`src/rtl/clock_pkg.sv`:
```
// Shared types and constants for the time-of-day controller.
// Holds the set-mode state enum, display field codes and counter widths.
package clock_pkg;

    typedef enum logic [1:0] {
        RUN      = 2'd0,
        SET_HOUR = 2'd1,
        SET_MIN  = 2'd2
    } t_clk_state;

    localparam logic [1:0] FIELD_NONE = 2'd0;
    localparam logic [1:0] FIELD_HOUR = 2'd1;
    localparam logic [1:0] FIELD_MIN  = 2'd2;

    localparam int unsigned lp_hour_w = 5;
    localparam int unsigned lp_time_w = 6;

endpackage

```
`src/rtl/clock_ctrl_if.sv`:
```
// Pulse inputs and time/status outputs of the time-of-day controller.
// The master side drives the pulses; the slave side is the controller.
interface clock_ctrl_if;
    import clock_pkg::*;

    logic                 i_tick;
    logic                 i_mode;
    logic                 i_inc;
    logic                 o_stop;
    logic [lp_hour_w-1:0] o_hour;
    logic [lp_time_w-1:0] o_min;
    logic [lp_time_w-1:0] o_sec;
    logic [1:0]           o_field;
    logic                 o_day;

    modport master (
        output i_tick, i_mode, i_inc,
        input  o_stop, o_hour, o_min, o_sec, o_field, o_day
    );

    modport slave (
        input  i_tick, i_mode, i_inc,
        output o_stop, o_hour, o_min, o_sec, o_field, o_day
    );

endinterface

```
`src/rtl/mod_counter.sv`:
```
// Modulo counter counting 0..p_max and wrapping to 0; clear beats increment.
// o_carry is combinational so the owner can chain it within the same edge.
module mod_counter #(
    parameter int unsigned p_max = 59,
    parameter int unsigned p_w   = 6
) (
    input  logic           i_clk,
    input  logic           i_rst,
    input  logic           i_inc,
    input  logic           i_clr,
    output logic [p_w-1:0] o_value,
    output logic           o_carry
);

    localparam logic [p_w-1:0] lp_max = p_w'(p_max);

    logic [p_w-1:0] value_q, value_d;
    logic           at_max;

    assign at_max = (value_q == lp_max);

    always_comb begin
        value_d = value_q;
        if (i_clr) begin
            value_d = '0;
        end else if (i_inc) begin
            value_d = at_max ? '0 : value_q + p_w'(1);
        end
    end

    always_ff @(posedge i_clk) begin
        if (i_rst) begin
            value_q <= '0;
        end else begin
            value_q <= value_d;
        end
    end

    assign o_value = value_q;
    assign o_carry = i_inc && at_max;

endmodule

```
`src/rtl/clock_ctrl.sv`:
```
// Time-of-day controller: hh:mm:ss counters advanced by the divider tick,
// plus a RUN -> SET_HOUR -> SET_MIN edit sequence that freezes the divider.
module clock_ctrl
    import clock_pkg::*;
#(
    parameter int unsigned p_hour_max = 23,
    parameter int unsigned p_min_max  = 59,
    parameter int unsigned p_sec_max  = 59
) (
    input logic          i_clk,
    input logic          i_rst,
    clock_ctrl_if.slave  bus
);

    t_clk_state state_q, state_d;
    logic       day_q, day_d;

    logic run_st, set_hour_st, set_min_st, edit;
    logic sec_inc, sec_clr, min_inc, hour_inc;
    logic sec_carry, min_carry, hour_carry;

    always_comb begin
        state_d = state_q;
        case (state_q)
            RUN:      if (bus.i_mode) state_d = SET_HOUR;
            SET_HOUR: if (bus.i_mode) state_d = SET_MIN;
            SET_MIN:  if (bus.i_mode) state_d = RUN;
            default:  state_d = RUN;
        endcase
    end

    always_ff @(posedge i_clk) begin
        if (i_rst) begin
            state_q <= RUN;
            day_q   <= 1'b0;
        end else begin
            state_q <= state_d;
            day_q   <= day_d;
        end
    end

    assign run_st      = (state_q == RUN);
    assign set_hour_st = (state_q == SET_HOUR);
    assign set_min_st  = (state_q == SET_MIN);
    // A mode press in the same cycle swallows the increment.
    assign edit        = bus.i_inc && !bus.i_mode;

    // Carries ripple only in RUN; edits wrap a single field in isolation.
    assign sec_inc  = run_st && bus.i_tick;
    assign sec_clr  = set_min_st && bus.i_mode;
    assign min_inc  = (run_st && sec_carry) || (set_min_st && edit);
    assign hour_inc = (run_st && min_carry) || (set_hour_st && edit);
    assign day_d    = run_st && hour_carry;

    mod_counter #(
        .p_max (p_sec_max),
        .p_w   (lp_time_w)
    ) u_sec (
        .i_clk   (i_clk),
        .i_rst   (i_rst),
        .i_inc   (sec_inc),
        .i_clr   (sec_clr),
        .o_value (bus.o_sec),
        .o_carry (sec_carry)
    );

    mod_counter #(
        .p_max (p_min_max),
        .p_w   (lp_time_w)
    ) u_min (
        .i_clk   (i_clk),
        .i_rst   (i_rst),
        .i_inc   (min_inc),
        .i_clr   (1'b0),
        .o_value (bus.o_min),
        .o_carry (min_carry)
    );

    mod_counter #(
        .p_max (p_hour_max),
        .p_w   (lp_hour_w)
    ) u_hour (
        .i_clk   (i_clk),
        .i_rst   (i_rst),
        .i_inc   (hour_inc),
        .i_clr   (1'b0),
        .o_value (bus.o_hour),
        .o_carry (hour_carry)
    );

    always_comb begin
        bus.o_field = FIELD_NONE;
        case (state_q)
            SET_HOUR: bus.o_field = FIELD_HOUR;
            SET_MIN:  bus.o_field = FIELD_MIN;
            default:  bus.o_field = FIELD_NONE;
        endcase
    end

    assign bus.o_stop = (state_q != RUN);
    assign bus.o_day  = day_q;

endmodule

```
`src/flat_wrapper.sv`:
```
// flat-port wrapper written by rule: the top's interface ports become plain ports
module clock_ctrl_flat import clock_pkg::*;
#(
    parameter int unsigned p_hour_max = 23,
    parameter int unsigned p_min_max  = 59,
    parameter int unsigned p_sec_max  = 59
)
  (i_clk, i_rst, bus_i_tick, bus_i_mode, bus_i_inc, bus_o_stop, bus_o_hour, bus_o_min, bus_o_sec, bus_o_field, bus_o_day);
  clock_ctrl_if bus_i ();
  input logic i_clk;
  input logic i_rst;
  input wire logic [$bits(bus_i.i_tick)-1:0] bus_i_tick;
  input wire logic [$bits(bus_i.i_mode)-1:0] bus_i_mode;
  input wire logic [$bits(bus_i.i_inc)-1:0] bus_i_inc;
  output wire logic [$bits(bus_i.o_stop)-1:0] bus_o_stop;
  output wire logic [$bits(bus_i.o_hour)-1:0] bus_o_hour;
  output wire logic [$bits(bus_i.o_min)-1:0] bus_o_min;
  output wire logic [$bits(bus_i.o_sec)-1:0] bus_o_sec;
  output wire logic [$bits(bus_i.o_field)-1:0] bus_o_field;
  output wire logic [$bits(bus_i.o_day)-1:0] bus_o_day;
  assign bus_i.i_tick = bus_i_tick;
  assign bus_i.i_mode = bus_i_mode;
  assign bus_i.i_inc = bus_i_inc;
  assign bus_o_stop = bus_i.o_stop;
  assign bus_o_hour = bus_i.o_hour;
  assign bus_o_min = bus_i.o_min;
  assign bus_o_sec = bus_i.o_sec;
  assign bus_o_field = bus_i.o_field;
  assign bus_o_day = bus_i.o_day;
  clock_ctrl #(.p_hour_max(p_hour_max), .p_min_max(p_min_max), .p_sec_max(p_sec_max)) u_core (.i_clk(i_clk), .i_rst(i_rst), .bus(bus_i));
endmodule
```
`config.mk`:
```
export PLATFORM = asap7
export DESIGN_NAME = clock_ctrl_flat
export DESIGN_NICKNAME = d
export VERILOG_FILES = /design/src/rtl/clock_pkg.sv /design/src/rtl/clock_ctrl_if.sv /design/src/rtl/mod_counter.sv /design/src/rtl/clock_ctrl.sv /design/src/flat_wrapper.sv
export SDC_FILE = /design/constraint.sdc
export NUM_CORES = 1
export LEC_CHECK = 0
export BUFFER_PORTS_ARGS = -buffer_cell BUFx3_ASAP7_75t_R
export CAP_MARGIN = 5
export CELL_PAD_IN_SITES_DETAIL_PLACEMENT = 1
export CELL_PAD_IN_SITES_GLOBAL_PLACEMENT = 2
export CORE_ASPECT_RATIO = 1.2
export CORE_MARGIN = 3
export CORE_UTILIZATION = 34
export CORNER = BC
export CTS_CLUSTER_DIAMETER = 25
export DETAILED_ROUTE_END_ITERATION = 8
export GPL_TIMING_DRIVEN = 0
export PLACE_DENSITY = 0.8
export SYNTH_ARGS = -nofsm -noshare
export SYNTH_HDL_FRONTEND = slang
export SYNTH_SLANG_ARGS = --single-unit
export TNS_END_PERCENT = 100
```
`constraint.sdc`:
```
# times in ps, capacitances in fF
create_clock -name i_clk -period 300 [get_ports i_clk]
set_input_delay 45 -clock i_clk [delete_from_list [all_inputs] [get_ports i_clk]]
set_output_delay 45 -clock i_clk [all_outputs]
set_load 1 [all_outputs]
```
# Word-level counts from Yosys, hierarchy flattened
# Cells that the tools add are included.
[totals]
reg_bits = 20
out_inout_bits = 21
[op_classes]
n_addsub = 3
n_eq_ne = 8
n_mux = 8
n_reduce_logical = 18
[ops]
columns = ["op", "n"]
rows = [
  ["6-bit by 1-bit adder with 6-bit output (second input constant)", 2],
  ["6-bit equality test (second input constant)", 2],
  ["6-bit 2-to-1 mux", 2],
  ["1-bit logical AND", 11],
  ["2-bit 2-to-1 mux", 3],
  ["2-bit inequality test (second input constant)", 3],
  ["2-bit one-hot mux with 3 select lines", 1],
  ["5-bit by 1-bit adder with 5-bit output (second input constant)", 1],
  ["5-bit equality test (second input constant)", 1],
  ["5-bit 2-to-1 mux", 1],
  ["2-bit one-hot mux with 2 select lines", 1],
  ["3-bit AND reduction", 1],
  ["2-bit by 1-bit equality test with 1-bit output (second input constant)", 1],
  ["2-bit equality test (second input constant)", 1],
  ["2-bit zero test", 1],
  ["1-bit logical OR", 2],
  ["2-bit nonzero test", 1],
  ["2-bit OR reduction", 1],
  ["1-bit zero test", 1],
]

# Depth between registers and ports, before layout
[logic_depth]
word_depth = 10
mapped_depth = 8

# Cells and area by module
# Synthesis repeated with hierarchy kept, for this count alone.
[unflattened]
hier_cells = 132
hier_area_um2 = 15.863
[modules_own_cells]
columns = ["module", "n_inst", "cells_each", "area_each_um2"]
rows = [
  ["mod_counter (u_core.u_min ...)", 2, 39, 4.520],
  ["mod_counter (u_core.u_hour)", 1, 30, 4.126],
  ["clock_ctrl", 1, 24, 2.697],
]

# Least setup slack after synthesis
# OpenSTA, ideal clock, no wires.
[synth_timing]
path_kind = "flip-flop to flip-flop"
start = "register u_core.state_q[0]"
end = "register u_core.u_hour.value_q[3], in the netlist u_core.u_hour.o_value[3]"
setup_ps = 14.7
arrival_ps = 206.9
path_slack_ps = 78.3
stages_incl_launch_ff = 8
path_buffers = 2
path_cell_list = "DFFHQNx1 > NAND2x2 > OR5x1 > BUFx3 > OA33x2 > BUFx6f > OR5x1 > OAI21x1"
[synth_via]
elab_chain_cells = 8
elab_cells_between_ends = 12
[synth_rtl]
columns = ["item", "line_no", "rtl"]
rows = [
  ["from (decl)", "clock_ctrl.sv:15", "t_clk_state state_q, state_d;"],
  ["from (signal assigned)", "clock_ctrl.sv:37", "state_q <= state_d;"],
  ["2-bit zero test", "clock_ctrl.sv:42", "assign run_st = (state_q == RUN);"],
  ["1-bit logical AND", "clock_ctrl.sv:49", "assign sec_inc = run_st && bus.i_tick;"],
  ["1-bit logical AND", "mod_counter.sv:40", "assign o_carry = i_inc && at_max;"],
  ["1-bit logical AND", "clock_ctrl.sv:51", "assign min_inc = (run_st && sec_carry) || (set_min_st && edit);"],
  ["1-bit logical OR", "clock_ctrl.sv:51", ""],
  ["1-bit logical AND", "mod_counter.sv:40", ""],
  ["1-bit logical AND", "clock_ctrl.sv:52", "assign hour_inc = (run_st && min_carry) || (set_hour_st && edit);"],
  ["1-bit logical OR (*)", "clock_ctrl.sv:52", ""],
  ["to (signal assigned)", "mod_counter.sv:35", "value_q <= value_d;"],
  ["to (decl)", "mod_counter.sv:17", "logic [p_w-1:0] value_q, value_d;"],
]
# Every way passes the cells marked *; elsewhere a longest branch is shown, timed or not.
# A chain may end at the register's enable or synchronous reset.

# Worst setup path in the final report
# Same ends and word-level chain as after synthesis.

==> reports/metrics.cfg <==
[outcome]
outcome = finished, final reports clean

[power_and_ir_drop]
share_clk_of_total_power_pct = 28.7
static-leakage-power_nw = 13.9
power.share.sequential_pct = 56.2
power_spent_charging_and_discharging_nets_w = 0.0000492
comb_power_share_pct = 15.1
power.switching_fraction_pct = 26.0
power_per_cell_area_nw_per_um2 = 9340
power_report.internal_total_w = 0.000140
ir_drop_mv = 1.57

[placement]
postPlaceCellArea_um2 = 20.0
placement.io_buffers = 24
routabilityCongestion = 0.501
post-dp-hpwl_um = 319

[drt]
vias = 1220
drt-wirelength-per-cell_um = 1.78
totalWireLength_um = 383
ant_nets = 0
first_iter_violations = 22
m3_length_um = 175
wirelength_m2_um = 137
via_per_inst = 5.67
routed-wl-m4_um = 52
first_pass_iters = 2
drcViolationCount = 0

[cts]
cts.root.buffer_cell = BUFx2
cts_max_level = 1
tritoncts = built
clock_tree.buffer_depth = 2
post-cts-setup-buffer-count = 0
cts_hold_buf = 0
numCtsBuffers = 3
reg_clk_slew_reported_paths_ps = 27
clock-sinks = 20
post_cts_resized = 0
clock_latency_ps = 35

[worst_setup_path]
critical_path.endpoint_type = flip-flop
crit_type = reg -> reg
timing.critical_path.fanout_max = 7
crit_start = u_core.state_q[0]
crit_required_ps = 327
critPathArrivalTime_ps = 258
setup.reg_to_reg.worst_slack_ps = 69
timing.rr.start = u_core.state_q[0]
cp-endpoint = u_core.u_hour.o_value[3]
worst_r2r_path_depth = 7
worstReg2RegEnd = u_core.u_hour.o_value[3]
critical_path.startpoint_type = flip-flop

[hold_path]
worst_hold_path_type = in -> reg
worst_hold_startpoint = i_rst

[cells_and_area]
area.growth.synth_to_final_pct = 24.6
final_area_um2 = 20.3
final_layout_size_suffix_gt1_share_pct = 43.5
area_used_by_multi_input_combinational_logic_um2 = 8.59
final_core_util_pct = 44.4
area.sequential_um2 = 5.83
antenna-diode-count = 0
nFillCells = 313
final_net_count = 167

[sta]
final.setup_skew_ps = 3.45
achievable-frequency_mhz = 4330
timing_worst_slew_pin_value_ps = 50.0
fin_crit_ps = 231
report.final.slew_viol_count = 0
finalSetupTns_ps = 0
rsz_0062_raised_after_global_routing = no
final_hold_viol_count = 0
finalSetupViolations = 0
hold-worst-slack_ps = 28.9
layout_worst_path_cycle_share_pct = 77.0
timing.slew.headroom_pct = 84.4

[logic_synthesis]
synthDominantAreaCellType = DFFHQNx1
synth_area_um2 = 16.3
synth_common_cells = INVx1 (27), DFFHQNx1 (20), AND3x1 (7), OA21x2 (7)
synth_fp_nets = 138
synthCells = 133
cell_variety_after_synth = 27
yosys.area.top_type_share_pct = 35.8
sequential_area_share_after_synthesis_pct = 35.8
ys_async_sr_fraction_pct = 0
synth.top_cells.by_area = DFFHQNx1 (36%), INVx1 (7.3%), XNOR2x2 (4.9%)
yosysWarnings = 1
synthesis.area_per_instance_um2 = 0.122
synth.ff_latch_count = 20
most_frequent_cell_after_synthesis = INVx1
synth_flop_cell = DFFHQNx1

[grt]
gr-usage-all-layers_pct = 2.84
number_of_global_route_vias_before_repair = 1252
grt_pass1_wl_um = 606
grt.overflow.total = 0
maximum_number_of_pins_on_one_net_before_global_route_repair = 12

[floorplan]
core_region_area_um2 = 45.7
initial_core_util_pct = 35.7
dieArea_um2 = 167
site_row_count = 27
die-width_um = 12.3
fp.dieH_um = 13.6
io_pins = 26

[run]
max_cap_viol_count = 0

==> per-stage QoR <==
stage          power, W  std cells  worst slack [ps]
2_1_floorplan  0.000130        133              78.3
3_3_place_gp   0.000139        211              69.4
3_5_place_dp   0.000140        211              69.2
4_1_cts        0.000192        215              69.6
5_1_grt        0.000196        215              62.1
6_report       0.000190        215              69.1
==> power groups by stage <==
stage                     Combinational (W)   Clock, W  Sequential, W
after floorplan                   0.0000203          0       0.000110
after global placement            0.0000286          0       0.000111
after detailed placement          0.0000289          0       0.000111
after CTS                         0.0000290  0.0000559       0.000107
after global routing              0.0000302  0.0000587       0.000107
final                             0.0000286  0.0000544       0.000107
==> logic make-up (layout without fill, tap and decap cells) <==
group                  after synthesis  in the layout  share of synthesized area [%]
AND/OR/NAND/NOR                     49             49                           30.7
XOR/XNOR                             5              5                           4.92
AO/OA/AOI/OAI                       26             26                           17.1
flip-flops                          20             20                           35.8
buffers and inverters               33             61                           11.5
==> final cells by class <==
type                    count  area share (%)
plain buffers               6            3.38
clock buffers               4            1.65
inverters                  27            5.82
multi-input cells          80            42.3
flip-flops and latches     20            28.7
well taps                  54            7.76
repair buffers             24            10.3
==> how the worst min path moves through the flow <==
stage	endpoint	cells past startpoint
floorplan	u_core.bus.o_day	1
detailed placement	u_core.bus.o_day	1
global route	u_core.u_min.o_value[5]	3
global placement	u_core.bus.o_day	1
CTS	u_core.u_min.o_value[5]	3
finish	u_core.u_min.o_value[5]	3
==> layout by cell type (no fill, tap or decap), drive strengths merged <==
| cell type | synthesis | routed |
|---|---|---|
| AND2 | 6 | 6 |
| AND3 | 7 | 7 |
| AND5 | 2 | 2 |
| AO21 | 6 | 6 |
| AOI21 | 1 | 1 |
| BUF | 6 | 34 |
| DFFHQN | 20 | 20 |
| INV | 27 | 27 |
| NAND2 | 4 | 4 |
| NAND3 | 1 | 1 |
| NOR2 | 4 | 4 |
| NOR3 | 2 | 2 |
| OA21 | 7 | 7 |
| OA211 | 6 | 6 |
| OA33 | 1 | 1 |
| OAI21 | 5 | 5 |
| OR2 | 5 | 5 |
| OR3 | 7 | 7 |
| OR4 | 7 | 7 |
| OR5 | 4 | 4 |
| XNOR2 | 5 | 5 |
==> routing by layer <==
layer,track usage [%],part of all wire (%)
M5,1.07,4.4
M7,0,0
M6,0,0
M3,5.48,46
M4,2.25,14
M2,5.13,36
==> state kept, by name, indices dropped and copies added, names as in the netlist <==
signal and flops:
u_core.u_min.o_value 6, u_core.u_sec.o_value 6, u_core.u_hour.o_value 5, u_core.state_q 2, u_core.bus.o_day 1
==> worst max-delay path, cell delays in order (launching register included) <==
cell and delay [ps]:
DFFHQNx1 60, NAND2x2 19, OR5x1 35, BUFx3 18
OA33x2 31, BUFx6f 16, OR5x1 35, OAI21x1 7
Power figures use the tool's default switching activity.
